<file path="src/rtl/cpu_bus_arbiter_pkg.sv">
// Shared types and helpers for the CPU bus arbiter: FSM state codes,
// bus owner codes, watchdog width and the round-robin pick function.
package cpu_bus_arbiter_pkg;

    // Arbiter sequencing states; the fourth 2-bit code is unused and recovers to idle.
    typedef enum logic [1:0] {
        ARB_IDLE  = 2'd0,
        ARB_BEGIN = 2'd1,
        ARB_WAIT  = 2'd2
    } arb_state_e;

    // Which requester currently owns (or last owned) the external bus.
    typedef enum logic {
        OWN_FETCH = 1'b0,
        OWN_DATA  = 1'b1
    } owner_e;

    // Watchdog counter width; TIMEOUT must fit in it (1..255).
    localparam int unsigned WDOG_W = 8;

    // Round-robin pick: a lone requester wins; on a tie the one that did
    // not finish last wins. Result is only meaningful when a request exists.
    function automatic owner_e pick_owner(input logic   f_req,
                                          input logic   d_req,
                                          input owner_e last_grant);
        owner_e win;
        if (f_req && d_req) begin
            win = (last_grant == OWN_FETCH) ? OWN_DATA : OWN_FETCH;
        end else if (d_req) begin
            win = OWN_DATA;
        end else begin
            win = OWN_FETCH;
        end
        return win;
    endfunction

endpackage

</file>
<file path="src/rtl/cpu_bus_arbiter_watchdog.sv">
// Transfer watchdog: counts WAIT cycles and flags the cycle in which the
// count reaches TIMEOUT-1 so the arbiter can abort a hung bus transfer.
module cpu_bus_watchdog
    import cpu_bus_arbiter_pkg::*;
#(
    parameter int unsigned TIMEOUT = 255
) (
    input  logic clk,
    input  logic reset,
    input  logic clear_i,
    input  logic enable_i,
    output logic expire_o
);

    localparam logic [WDOG_W-1:0] EXPIRE_AT = WDOG_W'(TIMEOUT - 1);
    localparam logic [WDOG_W-1:0] CNT_MAX   = {WDOG_W{1'b1}};
    localparam logic [WDOG_W-1:0] CNT_ONE   = WDOG_W'(1);

    logic [WDOG_W-1:0] cnt_q;
    logic [WDOG_W-1:0] cnt_d;

    // Next count: clear wins, otherwise count up while enabled and saturate.
    always_comb begin
        cnt_d = cnt_q;
        if (clear_i) begin
            cnt_d = {WDOG_W{1'b0}};
        end else if (enable_i && (cnt_q != CNT_MAX)) begin
            cnt_d = cnt_q + CNT_ONE;
        end else begin
            cnt_d = cnt_q;
        end
    end

    // Count register with synchronous reset.
    always_ff @(posedge clk) begin
        if (reset) begin
            cnt_q <= {WDOG_W{1'b0}};
        end else begin
            cnt_q <= cnt_d;
        end
    end

    assign expire_o = enable_i && (cnt_q == EXPIRE_AT);

endmodule

</file>
<file path="src/rtl/cpu_bus_arbiter.sv">
// Two-port CPU bus arbiter: shares one memory/IO bus between instruction
// fetch (f) and load/store data (d), running the begin/wait/ready handshake
// for the granted requester with round-robin fairness and a watchdog abort.
module cpu_bus_arbiter
    import cpu_bus_arbiter_pkg::*;
#(
    parameter int unsigned ADDR_W  = 16,
    parameter int unsigned DATA_W  = 16,
    parameter int unsigned TIMEOUT = 255
) (
    input  logic              clk,
    input  logic              reset,
    input  logic              f_read,
    input  logic [ADDR_W-1:0] f_addr,
    output logic [DATA_W-1:0] f_rdata,
    output logic              f_done,
    input  logic              d_read,
    input  logic              d_write,
    input  logic [ADDR_W-1:0] d_addr,
    input  logic [DATA_W-1:0] d_wdata,
    output logic [DATA_W-1:0] d_rdata,
    output logic              d_done,
    output logic              mem_read,
    output logic              mem_write,
    output logic [ADDR_W-1:0] mem_addr,
    output logic [DATA_W-1:0] mem_wdata,
    input  logic [DATA_W-1:0] mem_rdata,
    input  logic              mem_ready,
    output logic              bus_err
);

    arb_state_e        state_q;
    owner_e            owner_q;
    owner_e            last_grant_q;
    logic              mem_read_q;
    logic              mem_write_q;
    logic [ADDR_W-1:0] mem_addr_q;
    logic [DATA_W-1:0] mem_wdata_q;
    logic [DATA_W-1:0] f_rdata_q;
    logic [DATA_W-1:0] d_rdata_q;
    logic              f_done_q;
    logic              d_done_q;
    logic              bus_err_q;

    logic              f_req_s;
    logic              d_req_s;
    logic              any_req_s;
    owner_e            grant_owner_s;
    logic              grant_write_s;
    logic [ADDR_W-1:0] grant_addr_s;
    logic [DATA_W-1:0] grant_wdata_s;
    logic              wd_clear_s;
    logic              wd_enable_s;
    logic              wd_expire_s;

    assign f_req_s       = f_read;
    assign d_req_s       = d_read | d_write;
    assign any_req_s     = f_req_s | d_req_s;
    assign grant_owner_s = pick_owner(f_req_s, d_req_s, last_grant_q);

    // Transfer parameters of the would-be winner; a data write beats a data read.
    always_comb begin
        grant_write_s = 1'b0;
        grant_addr_s  = f_addr;
        grant_wdata_s = {DATA_W{1'b0}};
        if (grant_owner_s == OWN_DATA) begin
            grant_write_s = d_write;
            grant_addr_s  = d_addr;
            grant_wdata_s = d_wdata;
        end else begin
            grant_write_s = 1'b0;
            grant_addr_s  = f_addr;
            grant_wdata_s = {DATA_W{1'b0}};
        end
    end

    // The watchdog only runs in WAIT and restarts from zero on every other state.
    always_comb begin
        wd_enable_s = 1'b0;
        wd_clear_s  = 1'b1;
        if (state_q == ARB_WAIT) begin
            wd_enable_s = 1'b1;
            wd_clear_s  = 1'b0;
        end else begin
            wd_enable_s = 1'b0;
            wd_clear_s  = 1'b1;
        end
    end

    cpu_bus_watchdog #(
        .TIMEOUT (TIMEOUT)
    ) u_watchdog (
        .clk      (clk),
        .reset    (reset),
        .clear_i  (wd_clear_s),
        .enable_i (wd_enable_s),
        .expire_o (wd_expire_s)
    );

    // Arbiter FSM with all bus and CPU-side outputs registered.
    always_ff @(posedge clk) begin
        if (reset) begin
            state_q      <= ARB_IDLE;
            owner_q      <= OWN_FETCH;
            last_grant_q <= OWN_FETCH;
            mem_read_q   <= 1'b0;
            mem_write_q  <= 1'b0;
            mem_addr_q   <= {ADDR_W{1'b0}};
            mem_wdata_q  <= {DATA_W{1'b0}};
            f_rdata_q    <= {DATA_W{1'b0}};
            d_rdata_q    <= {DATA_W{1'b0}};
            f_done_q     <= 1'b0;
            d_done_q     <= 1'b0;
            bus_err_q    <= 1'b0;
        end else begin
            f_done_q  <= 1'b0;
            d_done_q  <= 1'b0;
            bus_err_q <= 1'b0;
            case (state_q)
                ARB_IDLE: begin
                    if (any_req_s) begin
                        owner_q     <= grant_owner_s;
                        mem_read_q  <= ~grant_write_s;
                        mem_write_q <= grant_write_s;
                        mem_addr_q  <= grant_addr_s;
                        mem_wdata_q <= grant_wdata_s;
                        state_q     <= ARB_BEGIN;
                    end else begin
                        mem_read_q  <= 1'b0;
                        mem_write_q <= 1'b0;
                        state_q     <= ARB_IDLE;
                    end
                end
                ARB_BEGIN: begin
                    state_q <= ARB_WAIT;
                end
                ARB_WAIT: begin
                    if (mem_ready) begin
                        if (owner_q == OWN_DATA) begin
                            d_rdata_q <= mem_rdata;
                            d_done_q  <= 1'b1;
                        end else begin
                            f_rdata_q <= mem_rdata;
                            f_done_q  <= 1'b1;
                        end
                        mem_read_q   <= 1'b0;
                        mem_write_q  <= 1'b0;
                        last_grant_q <= owner_q;
                        state_q      <= ARB_IDLE;
                    end else if (wd_expire_s) begin
                        if (owner_q == OWN_DATA) begin
                            d_rdata_q <= {DATA_W{1'b0}};
                            d_done_q  <= 1'b1;
                        end else begin
                            f_rdata_q <= {DATA_W{1'b0}};
                            f_done_q  <= 1'b1;
                        end
                        bus_err_q    <= 1'b1;
                        mem_read_q   <= 1'b0;
                        mem_write_q  <= 1'b0;
                        last_grant_q <= owner_q;
                        state_q      <= ARB_IDLE;
                    end else begin
                        state_q <= ARB_WAIT;
                    end
                end
                default: begin
                    mem_read_q  <= 1'b0;
                    mem_write_q <= 1'b0;
                    state_q     <= ARB_IDLE;
                end
            endcase
        end
    end

    assign f_rdata   = f_rdata_q;
    assign f_done    = f_done_q;
    assign d_rdata   = d_rdata_q;
    assign d_done    = d_done_q;
    assign mem_read  = mem_read_q;
    assign mem_write = mem_write_q;
    assign mem_addr  = mem_addr_q;
    assign mem_wdata = mem_wdata_q;
    assign bus_err   = bus_err_q;

endmodule

</file>
<file path="config.mk">
export PLATFORM = ihp-sg13g2
export DESIGN_NAME = cpu_bus_arbiter
export DESIGN_NICKNAME = d
export VERILOG_FILES = /design/src/rtl/cpu_bus_arbiter_pkg.sv /design/src/rtl/cpu_bus_arbiter_watchdog.sv /design/src/rtl/cpu_bus_arbiter.sv
export SDC_FILE = /design/constraint.sdc
export NUM_CORES = 1
export LEC_CHECK = 0
export BUFFER_PORTS_ARGS = -buffer_cell sg13g2_buf_2
export CORE_MARGIN = 25
export CORE_UTILIZATION = 45
export CTS_BUF_LIST = sg13g2_buf_4 sg13g2_buf_8
export DETAILED_ROUTE_END_ITERATION = 8
export PLACE_DENSITY = 0.73
export SYNTH_ARGS = -nofsm -noshare
export SYNTH_HDL_FRONTEND = slang
export SYNTH_SLANG_ARGS = --single-unit
</file>
<file path="constraint.sdc">
create_clock -name clk -period 3 [get_ports clk]
set_clock_uncertainty 0.15 [all_clocks]
set_input_delay 0.3 -clock clk [delete_from_list [all_inputs] [get_ports clk]]
set_output_delay 0.3 -clock clk [all_outputs]
set_load 0.1 [all_outputs]
</file>
==> results by group, run 1 <==
Worst hold path
  • HP Start: f_addr[15]
  • Min-Delay Path Class: in -> reg
  • Worst Hold Endpoint: mem_addr[15]$_SDFFE_PP0P_
  • Worst hold stages: 3

Pwr
  • Peak VDD IR: 0.00336 V
  • Lkg Pwr: 421 nW
  • Pwr Density: 270 mW/mm²

Clocking
  • CTS Buf Count: 17
  • Clock-pin slew on the worst setup and hold paths: 0.04 ns
  • Clock root buffer: buf_4
  • Post_cts resized: 0
  • Latest clock arrival within the worst-skew pair: 0.33 ns
  • H-tree Lvls: 4
  • CTS tree: done
  • Post-CTS Setup Inserts: 0
  • CTS Buffer Depth: 2
  • CTS sink cnt: 81
  • Hold_buf cts: 32

Outcome
  • Failing checks: max-fanout violations
  • Status: finished with violations

Synthesis
  • Multiplexer share of the synthesized area: 0.270%
  • Largest family of logic cells by synthesized area: compound AO/OA/AOI/OAI gates
  • Post-synthesis simple-gate area fraction: 20.3%
  • Syn Std Cell Area: 0.00740 mm²
  • Post-synthesis compound-gate area fraction: 20.5%
  • Synthesized area per cell: 16.2 µm²
  • Synth Register Bits: 81
  • Mapped Cells: 458
  • Yosys warning total: 1
  • Post-synthesis xor/xnor area fraction: 0%
  • Cell variety after synth: 23
  • Register area share after synthesis: 53.6%

Timing
  • Fin. Hold Viols: 0
  • Setup TNS: 0 ns
  • Worst Setup Slack, final: 1.24 ns
  • Max-fanout violation count: 1
  • Max Freq: 569 MHz
  • Worst Max-Slew Pin Slew: 0.372 ns
  • Final Max Slew Viols: 0
  • Final setup violation count: 0
  • Min Clock Period, post-route: 1.76 ns
  • RSZ-0062 raised after global routing: false
  • Part of the cycle the worst path needs: 58.6%
  • Max-slew headroom: 85.2%

Placed design
  • Routability cong.: 0.593
  • Dpl cell area: 0.00922 mm²
  • IO buf count: 138
  • Post-Place Setup Slack: 1.26 ns
  • Placed Cells: 684
  • DP Wirelength: 14200 µm

Cells and area
  • Antenna Cells: 0
  • Fin nets: 805
  • Post-route core utilization: 64.2%
  • Share of cells above drive strength 1: 25.1%
  • Area delta synth->final: 38.1%
  • Non-Filler Instances: 748
  • Cell area after layout: 0.0102 mm²

Global routing
  • Initial antenna violation count: 0
  • Total track usage: 7.83%
  • Largest net degree at the start of global routing: 17
  • Grt ovf: 0
  • Vias in the first global route: 4164
  • Wire length of the first global-routing pass: 27900 µm

Setup path
  • CP max stage delay: 0.32 ns
  • Slack of the worst reg-to-reg path: 1.24 ns
  • CP max FO: 7
  • Crit path cell chain: and4_1, nand4_1, nand2_2, buf_1, buf_1, a21oi_2
  • Critical Path RT: 3.05 ns
  • Reg2reg path depth: 6
  • CP Class: reg -> reg
  • Setup crit start kind: flip-flop
  • CP most frequent cell: buf_1
  • Critical Path Sink Type: flip-flop
  • FF-to-FF Start: u_watchdog.cnt_q[5]$_SDFFE_PP0P_
  • CP max stage cell: nand4_1
  • Crit Reg-Reg Endpoint: d_rdata[1]$_SDFFE_PP0P_
  • Crit path DAT: 1.81 ns

Floorplan
  • Die Area: 0.0318 mm²
  • Die width: 178 µm
  • N_taps: 0
  • Top Ports: 139
  • Die H: 178 µm
  • Cell Rows: 33
  • Core area: 0.0159 mm²
  • Initial core utilization: 46.5%

Routing
  • Starting DRT DRC Count: 211
  • Final ANT Viol Nets: 0
  • Vias per Instance: 5.38
  • Drt first pass iters: 4
  • Via count: 4027
  • Final wirelength: 18400 µm
  • DRC: 0
  • Avg WL per Cell: 24.6 µm

Run
  • Max cap viols: 0
[worst max-delay path by stage]
stage,from,endpoint,slack [ns],cells past startpoint
floorplan,u_watchdog.cnt_q[5]$_SDFFE_PP0P_,d_rdata[0]$_SDFFE_PP0P_,1.69,6
global placement,u_watchdog.cnt_q[5]$_SDFFE_PP0P_,d_rdata[6]$_SDFFE_PP0P_,1.32,6
detailed placement,u_watchdog.cnt_q[5]$_SDFFE_PP0P_,d_rdata[1]$_SDFFE_PP0P_,1.26,6
CTS,u_watchdog.cnt_q[5]$_SDFFE_PP0P_,d_rdata[14]$_SDFFE_PP0P_,1.25,6
global route,u_watchdog.cnt_q[5]$_SDFFE_PP0P_,f_rdata[13]$_SDFFE_PP0P_,1.13,6
finish,u_watchdog.cnt_q[5]$_SDFFE_PP0P_,d_rdata[1]$_SDFFE_PP0P_,1.24,6
[cells by family after synthesis]
logic type             after synthesis
other                                1
buffers and inverters               46
AO/OA/AOI/OAI                      149
flip-flops                          81
multiplexers                         1
AND/OR/NAND/NOR                    180
[cell usage after synthesis]
| library cell | instances | area, µm² |
|---|---|---|
| nor2b_1 | 7 | 63.5 |
| nand3b_1 | 2 | 25.4 |
| tiehi | 1 | 7.26 |
| or3_2 | 1 | 14.5 |
| buf_8 | 4 | 94.3 |
| mux2_2 | 1 | 20.0 |
| o21ai_1 | 53 | 481 |
| nand2_2 | 1 | 10.9 |
| and2_1 | 9 | 81.6 |
| nand2b_1 | 3 | 27.2 |
| and4_1 | 2 | 29.0 |
| dfrbpq_1 | 81 | 3970 |
| a22oi_1 | 2 | 21.7 |
| a21oi_1 | 64 | 581 |
| nand4_1 | 3 | 32.7 |
| nand2_1 | 55 | 399 |
| inv_1 | 7 | 38.1 |
| or2_1 | 1 | 9.07 |
| a21oi_2 | 30 | 435 |
| nand3_1 | 21 | 191 |
| nor2_1 | 36 | 261 |
| nor3_1 | 39 | 354 |
| buf_1 | 35 | 254 |
[routing by layer]
layer | routed length (µm) | vias up | global-route usage, % | part of all wire [%]
Metal5 | 0 | - | 0 | 0
Metal4 | 407 | 0 | 0 | 2.2
Metal3 | 8310 | 71 | 12.3 | 45
Metal2 | 9660 | 1824 | 19.8 | 53
Metal1 | - | 2132 | - | -
[cell usage in the layout (no fill, tap or decap), drive strengths merged]
cell	count
buf	202
nand2	56
and4	2
nand3	21
nand4	3
o21ai	53
inv	22
a22oi	2
nand3b	2
dlygate4sd3	32
or2	1
dfrbpq	81
nor2b	7
and2	9
nand2b	3
tiehi	81
mux2	1
nor3	39
a21oi	94
or3	1
nor2	36
[worst max-delay path: cells and delay by family, from the launching register on]
family / cells / cell delay (ns)
flip-flops: 1 / 0.22
AND/OR/NAND/NOR: 3 / 0.70
buffers and inverters: 2 / 0.47
AO/OA/AOI/OAI: 1 / 0.10
[through the flow]
stage / hold slack (ns) / total power [W]
floorplan: 0.107 / 0.00190
global placement: 0.126 / 0.00202
detailed placement: 0.131 / 0.00203
CTS: 0.0117 / 0.00277
global route: 0.00726 / 0.00286
finish: 0.0306 / 0.00276
[final cells by class]
class | instances | area, µm²
fill | 816 | 5710
sequential | 81 | 3970
multi-input combinational | 330 | 3040
timing repair buffer | 217 | 2120
tie | 81 | 588
clock buffer | 17 | 392
clock inverter | 15 | 81.6
inverter | 7 | 38.1
[where the power goes]
| group | internal, W | switching [W] |
|---|---|---|
| Clock | 0.000417 | 0.000297 |
| Sequential | 0.00154 | 0.0000229 |
| Combinational | 0.000129 | 0.000355 |
| Total | 0.00208 | 0.000675 |
[flip-flops by register name, summed over array words and instances, names as in the netlist]
signal and flops:
d_done 1, last_grant_q 1, mem_wdata 16, mem_addr 16, d_rdata 16, u_watchdog.cnt_q 8, mem_write 1, bus_err 1
f_rdata 16, owner_q 1, state_q 2, f_done 1, mem_read 1
Note: power is estimated with default switching activity, not from simulation.
==> inputs of run 2 (changes only) <==
--- a/config.mk
+++ b/config.mk
@@ -5,12 +5,13 @@
 export SDC_FILE = /design/constraint.sdc
 export NUM_CORES = 1
 export LEC_CHECK = 0
+export ABC_AREA = 1
 export BUFFER_PORTS_ARGS = -buffer_cell sg13g2_buf_2
 export CORE_MARGIN = 25
 export CORE_UTILIZATION = 45
 export CTS_BUF_LIST = sg13g2_buf_4 sg13g2_buf_8
 export DETAILED_ROUTE_END_ITERATION = 8
-export PLACE_DENSITY = 0.73
+export PLACE_DENSITY = 0.77
 export SYNTH_ARGS = -nofsm -noshare
 export SYNTH_HDL_FRONTEND = slang
 export SYNTH_SLANG_ARGS = --single-unit
==> constraint.sdc (replaced) <==
create_clock -name clk -period 1.4 [get_ports clk]
set_clock_uncertainty 0.15 [all_clocks]
set_input_delay 0.14 -clock clk [delete_from_list [all_inputs] [get_ports clk]]
set_output_delay 0.14 -clock clk [all_outputs]
set_load 0.1 [all_outputs]
==> run 2 against run 1 <==
Critical path depth rose by 1. Area after synthesis down 5.5%. First-iteration DRC count grew 15%. Maximum frequency grew 32%. The run still ends with max-fanout violations unresolved. Sequential power grew 120%. Combinational power up 130%.
==> results by group, run 2 <==
Clocking
  • Clock root buffer: buf_4
  • CTS Buf Count: 17 (unchanged)
  • Clock-pin slew on the worst setup and hold paths: 0.04 ns (about the same)
  • H-tree Lvls: 4 (unchanged)
  • Latest clock arrival within the worst-skew pair: 0.33 ns (about the same)
  • CTS sink cnt: 81 (unchanged)
  • CTS Buffer Depth: 2 (unchanged)
  • CTS tree: done

Cells and area
  • Most frequent cells in the layout: buf_2 (147), tiehi (81), nand2_1 (77), dfrbpq_1 (77), dlygate4sd3_1 (69)
  • Non-Filler Instances: 769 (+2.8%)
  • Antenna Cells: 0 (unchanged)
  • Most common cell after layout, fill and taps aside: buf_2
  • Area delta synth->final: 52.1%
  • Share of cells above drive strength 1: 26.7% (+1.5 points)
  • Fin nets: 826 (+2.6%)

Routing
  • Starting DRT DRC Count: 243 (+15%)
  • Vias per Instance: 5.20 (-3.4%)
  • DRC: 0 (unchanged)
  • Via count: 4000 (-0.67%)
  • Final ANT Viol Nets: 0 (unchanged)
  • Avg WL per Cell: 25.4 µm (+3.2%)
  • Drt first pass iters: 4 (unchanged)
  • Final wirelength: 19500 µm (+6.1%)

Floorplan
  • Core area: 0.0150 mm² (-5.9%)
  • Cell Rows: 32 (-3.0%)
  • Die Area: 0.0305 mm² (-3.9%)
  • Initial core utilization: 46.7% (+0.24 points)
  • Top Ports: 139 (unchanged)
  • Die H: 175 µm (-2.0%)
  • Die width: 175 µm (-2.0%)
  • N_taps: 0 (unchanged)

Setup path
  • Crit path DAT: 1.38 ns (-0.43 ns)
  • FF-to-FF Start: state_q[0]$_SDFF_PP0_
  • Setup crit start kind: flip-flop
  • Worst Setup SP: state_q[0]$_SDFF_PP0_
  • Slack of the worst reg-to-reg path: 0.07 ns (-1.17 ns)
  • CP max FO: 8 (+1)
  • Critical Path RT: 1.45 ns (-1.60 ns)
  • Reg2reg path depth: 7 (+1)
  • Critical Path Sink Type: flip-flop
  • Crit Reg-Reg Endpoint: mem_wdata[3]$_SDFFE_PP0P_
  • Setup crit end: mem_wdata[3]$_SDFFE_PP0P_
  • CP Class: reg -> reg

Synthesis
  • Synth Flop Type: dfrbpq_1
  • Synth Register Bits: 81 (unchanged)
  • Share of the synthesized area in the top cell type: 56.7% (+3.1 points)
  • Register area share after synthesis: 56.7% (+3.1 points)
  • Ranking of synthesized cells by area: dfrbpq_1 (57%), nand2_1 (8.0%), a21oi_1 (7.7%)
  • Synth top cells by count: dfrbpq_1 (81), nand2_1 (77), a21oi_1 (59), nand3_1 (36), inv_1 (32)
  • Yosys top cell by area: dfrbpq_1
  • Yosys warning total: 1 (unchanged)
  • Cell variety after synth: 25 (+8.7%)
  • Syn Std Cell Area: 0.00699 mm² (-5.5%)
  • Mapped Cells: 428 (-6.6%)
  • Synthesized area per cell: 16.3 µm² (+1.2%)
  • Count leader, synth: dfrbpq_1

Outcome
  • Status: finished with violations
  • Failing checks: max-fanout violations

Timing
  • Worst hold slack: 0.0521 ns (+0.0215 ns)
  • Final Max Slew Viols: 0 (unchanged)
  • Final setup violation count: 0 (unchanged)
  • Max-fanout violation count: 1 (unchanged)
  • Fin. Hold Viols: 0 (unchanged)
  • Worst Max-Slew Pin Slew: 0.231 ns (-0.141 ns)
  • Max Freq: 751 MHz (+32%)
  • Max-slew headroom: 90.8% (+5.6 points)
  • Min Clock Period, post-route: 1.33 ns (-0.427 ns)
  • Part of the cycle the worst path needs: 95.1% (+37 points)
  • Worst Setup Slack, final: 0.0680 ns (-1.17 ns)
  • Setup TNS: 0 ns (unchanged)

Pwr
  • Overall Power: 0.00602 W (+120%)
  • Peak VDD IR: 0.0109 V (+230%)
  • Lkg Pwr: 361 nW (-14%)
  • Pwr Density: 566 mW/mm² (+110%)

Global routing
  • Largest net degree at the start of global routing: 17 (unchanged)
  • Total track usage: 8.66% (+0.83 points)
  • Initial antenna violation count: 0 (unchanged)
  • Wire length of the first global-routing pass: 29900 µm (+7.0%)
  • Grt ovf: 0 (unchanged)
  • Vias in the first global route: 4198 (+0.82%)

Placed design
  • IO buf count: 138 (unchanged)
  • DP Wirelength: 13900 µm (-2.0%)
  • Post-Place Setup Slack: 0.000644 ns (-1.26 ns)
  • Routability cong.: 0.591 (-0.37%)
  • Placed Cells: 665 (-2.8%)

Run
  • Max cap viols: 0 (unchanged)

Worst hold path
  • Min-Delay Path Class: in -> reg
[run 2: stage by stage]
step | util [%] | cell area, µm²
after detailed placement | 60.0 | 8980
after CTS | 70.7 | 10600
after floorplan | - | 7580
final | 71.0 | 10600
after global placement | 60.0 | 8980
after global routing | 71.0 | 10600
[run 2: per-layer routing]
metal / share of wire, % / vias up / global-route usage (%) / wire (µm)
Metal1: - / 2075 / - / -
Metal2: 53 / 1819 / 21.7 / 10300
Metal5: 0 / - / 0 / 0
Metal4: 2.7 / 0 / 0.116 / 517
Metal3: 44 / 106 / 13.7 / 8670
[run 2: where the power goes]
part           switching [W]  internal (W)
Clock               0.000638      0.000893
Sequential         0.0000551       0.00331
Combinational       0.000780      0.000349
Total                0.00147       0.00455
[run 2: area by class of cell]
class                   count  area, µm²
tie cells                  81        588
multi-input cells         284       2570
fillers                   668       4340
clock buffers              17        392
clock inverters            15       81.6
flip-flops and latches     81       3980
repair buffers            258       2850
inverters                  33        181
[run 2: logic make-up after synthesis]
logic type / Yosys count / synth area share (%)
AO/OA/AOI/OAI: 82 / 11.3
buffers and inverters: 62 / 6.46
flip-flops: 81 / 56.7
other: 1 / 0.104
AND/OR/NAND/NOR: 202 / 25.4
[run 2: critical path, stage by stage, from the launching register on]
cell      delay [ns]
dfrbpq_1        0.19
nor2_1          0.15
o21ai_1         0.09
buf_4           0.11
nor2_2          0.16
buf_2           0.17
a22oi_1         0.09
nor2_1          0.10
[run 2: repair_timing]
action,CTS,global route
hold buffers,69,0
hold endpoints to repair,73,0
endpoints found under the setup margin,0,52
setup buffers,0,3
gates resized for setup,0,6
[run 2: worst min path at each step]
stage	startpoint	to	slack, ns	cells after the start
final	f_read	mem_wdata[12]$_SDFFE_PP0P_	0.05	5
after global routing	f_read	mem_read$_SDFFE_PP0P_	0.03	4
after CTS	f_read	mem_read$_SDFFE_PP0P_	0.01	4
after detailed placement	f_rdata[3]$_SDFFE_PP0P_	f_rdata[3]$_SDFFE_PP0P_	0.14	2
after global placement	f_rdata[1]$_SDFFE_PP0P_	f_rdata[1]$_SDFFE_PP0P_	0.13	2
after floorplan	d_addr[0]	mem_addr[0]$_SDFFE_PP0P_	0.10	2
==> inputs of run 3 (changes only) <==
--- a/config.mk
+++ b/config.mk
@@ -7,7 +7,7 @@
 export LEC_CHECK = 0
 export ABC_AREA = 1
 export BUFFER_PORTS_ARGS = -buffer_cell sg13g2_buf_2
-export CORE_MARGIN = 25
+export CORE_MARGIN = 20
 export CORE_UTILIZATION = 45
 export CTS_BUF_LIST = sg13g2_buf_4 sg13g2_buf_8
 export DETAILED_ROUTE_END_ITERATION = 8
==> run 3 against run 2 <==
The run still ends with max-fanout violations unresolved. Clock power hardly changed. Critical path depth is 1 higher. Global-route usage is 1.4 points higher. First-iteration DRC count is 1.6% lower. Worst setup slack worse by 0.063 ns.
==> results by group, run 3 (synthesis gave the netlist of run 2 again) <==
Setup path
  • Reg2reg path depth: 7 (unchanged)
  • Critical Path Sink Type: flip-flop
  • CP delay by family, top: buffers and inverters
  • Slack of the worst reg-to-reg path: 0.05 ns (-0.02 ns)
  • Critical Path RT: 1.47 ns (+0.02 ns)
  • Crit Reg-Reg Endpoint: mem_wdata[14]$_SDFFE_PP0P_
  • CP Class: in -> reg
  • CP most frequent cell: dlygate4sd3_1
  • Setup crit start kind: primary input
  • FF-to-FF Start: state_q[0]$_SDFF_PP0_
  • CP Buf/Inv Count: 3 (+1)
  • CP max stage delay: 0.37 ns (+0.18 ns)
  • CP max FO: 8 (unchanged)
  • CP max stage cell: dlygate4sd3_1
  • Crit path cell chain: dlygate4sd3_1, buf_2, nand2_1, nand2_2, nor2_2, a22oi_1, nor2_1, dlygate4sd3_1
  • Crit path DAT: 1.46 ns (+0.08 ns)

Cells and area
  • Share of cells above drive strength 1: 25.7% (-0.98 points)
  • Fin nets: 828 (+0.24%)
  • Non-Filler Instances: 771 (+0.26%)
  • Most frequent cells in the layout: buf_2 (146), dfrbpq_1 (81), tiehi (81), nand2_1 (77), dlygate4sd3_1 (73)
  • Antenna Cells: 0 (unchanged)
  • Most common cell after layout, fill and taps aside: buf_2
  • Area delta synth->final: 52.1% (about the same)
  • Filler cells: 652 (-2.4%)

Clocking
  • CTS Buffer Depth: 2 (unchanged)
  • CTS sink cnt: 81 (unchanged)
  • Latest clock arrival within the worst-skew pair: 0.33 ns (about the same)
  • Post-CTS Setup Inserts: 0 (unchanged)
  • H-tree Lvls: 4 (unchanged)
  • Clock root buffer: buf_4
  • Clock-pin slew on the worst setup and hold paths: 0.03 ns (about the same)
  • CTS tree: done
  • CTS Buf Count: 17 (unchanged)

Timing
  • Worst Max-Slew Pin Slew: 0.231 ns (-0.000378 ns)
  • Final setup violation count: 0 (unchanged)
  • Worst hold slack: 0.141 ns (+0.0886 ns)
  • Max-slew headroom: 90.8% (about the same)
  • Final Max Slew Viols: 0 (unchanged)
  • Max Freq: 717 MHz (-4.5%)
  • Min Clock Period, post-route: 1.40 ns (+0.0631 ns)
  • Fin. Hold Viols: 0 (unchanged)
  • RSZ-0062 raised after global routing: true
  • Part of the cycle the worst path needs: 99.7% (+4.5 points)
  • Worst Setup Slack, final: 0.00485 ns (-0.0631 ns)
  • Max-fanout violation count: 1 (unchanged)

Global routing
  • Vias in the first global route: 4315 (+2.8%)
  • Wire length of the first global-routing pass: 30300 µm (+1.5%)
  • Initial antenna violation count: 0 (unchanged)
  • Largest net degree at the start of global routing: 17 (unchanged)
  • Grt ovf: 0 (unchanged)
  • Total track usage: 10.1% (+1.4 points)

Outcome
  • Status: finished with violations
  • Failing checks: max-fanout violations

Run
  • Max cap viols: 0 (unchanged)

Routing
  • Starting DRT DRC Count: 239 (-1.6%)
  • Avg WL per Cell: 26.0 µm (+2.4%)
  • DRC: 0 (unchanged)
  • Final ANT Viol Nets: 0 (unchanged)
  • Vias per Instance: 5.48 (+5.4%)
  • Drt first pass iters: 4 (unchanged)
  • Final wirelength: 20000 µm (+2.6%)
  • Via count: 4225 (+5.6%)

Floorplan
  • Die width: 165 µm (-5.7%)
  • Die H: 165 µm (-5.7%)
  • Die Area: 0.0271 mm² (-11%)
  • N_taps: 0 (unchanged)
  • Initial core utilization: 46.5% (-0.18 points)
  • Core area: 0.0150 mm² (+0.39%)
  • Cell Rows: 32 (unchanged)
  • Top Ports: 139 (unchanged)

Placed design
  • Placed Cells: 666 (+0.15%)
  • DP Wirelength: 13200 µm (-5.0%)
  • Post-Place Setup Slack: 0.123 ns (+0.122 ns)
  • Routability cong.: 0.596 (+0.98%)
  • IO buf count: 138 (unchanged)

Pwr
  • Pwr Density: 567 mW/mm² (+0.22%)
  • Lkg Pwr: 365 nW (+1.3%)
  • Peak VDD IR: 0.0102 V (-6.3%)

Worst hold path
  • HP Start: d_read
  • Min-Delay Path Class: in -> reg
  • Worst hold stages: 5 (unchanged)
  • Worst Hold Endpoint: mem_addr[4]$_SDFFE_PP0P_
-- run 3: worst max-delay path by stage --
| stage | start | slack (ns) | cells after the start | endpoint |
|---|---|---|---|---|
| floorplan | u_watchdog.cnt_q[4]$_SDFFE_PP0P_ | 0.24 | 9 | d_rdata[10]$_SDFFE_PP0P_ |
| global placement | u_watchdog.cnt_q[0]$_SDFFE_PP0P_ | 0.17 | 9 | f_rdata[15]$_SDFFE_PP0P_ |
| detailed placement | u_watchdog.cnt_q[2]$_SDFFE_PP0P_ | 0.12 | 9 | f_rdata[10]$_SDFFE_PP0P_ |
| CTS | f_read | 0.09 | 8 | mem_wdata[14]$_SDFFE_PP0P_ |
| global route | state_q[0]$_SDFF_PP0_ | -0.01 | 7 | mem_wdata[14]$_SDFFE_PP0P_ |
| finish | f_read | 0.005 | 8 | mem_wdata[14]$_SDFFE_PP0P_ |
-- run 3: worst min-delay path, stage by stage --
cell	delay [ns]
buf_2	0.05
or2_1	0.08
nand2_2	0.15
a21oi_1	0.11
a21oi_1	0.05
-- run 3: timing repair --
action                                 CTS  global route
endpoints found under the hold margin   70             0
gates resized for setup                  0             3
setup endpoints to repair                0             3
hold buffers                            73             0
-- run 3: area by class of cell --
class	count	area [µm²]	area share, %
clock inverter	15	81.6	0.768
timing repair buffer	260	2850	26.8
sequential	81	3970	37.3
multi-input combinational	284	2570	24.2
tie	81	588	5.53
inverter	33	181	1.71
clock buffer	17	392	3.68
-- run 3: stage by stage --
step	util [%]	area, µm²	total power [W]	TNS [ns]
global route	70.7	10600	0.00623	-0.0138
CTS	70.7	10600	0.00602	0
detailed placement	59.6	8960	0.00436	0
floorplan	-	7580	0.00408	0
finish	70.7	10600	0.00603	0
global placement	59.6	8960	0.00434	0
-- run 3: layer usage --
| metal | wire, µm | GRT usage [%] | vias up |
|---|---|---|---|
| Metal5 | 0 | 0 | - |
| Metal4 | 1450 | 0.816 | 2 |
| Metal3 | 8400 | 14.8 | 224 |
| Metal2 | 10200 | 26.2 | 1921 |
| Metal1 | - | - | 2078 |
-- run 3: power breakdown --
part / switching (W) / internal (W)
sequential: 0.0000541 / 0.00331
clock: 0.000635 / 0.000893
combinational: 0.000795 / 0.000350
total: 0.00148 / 0.00455
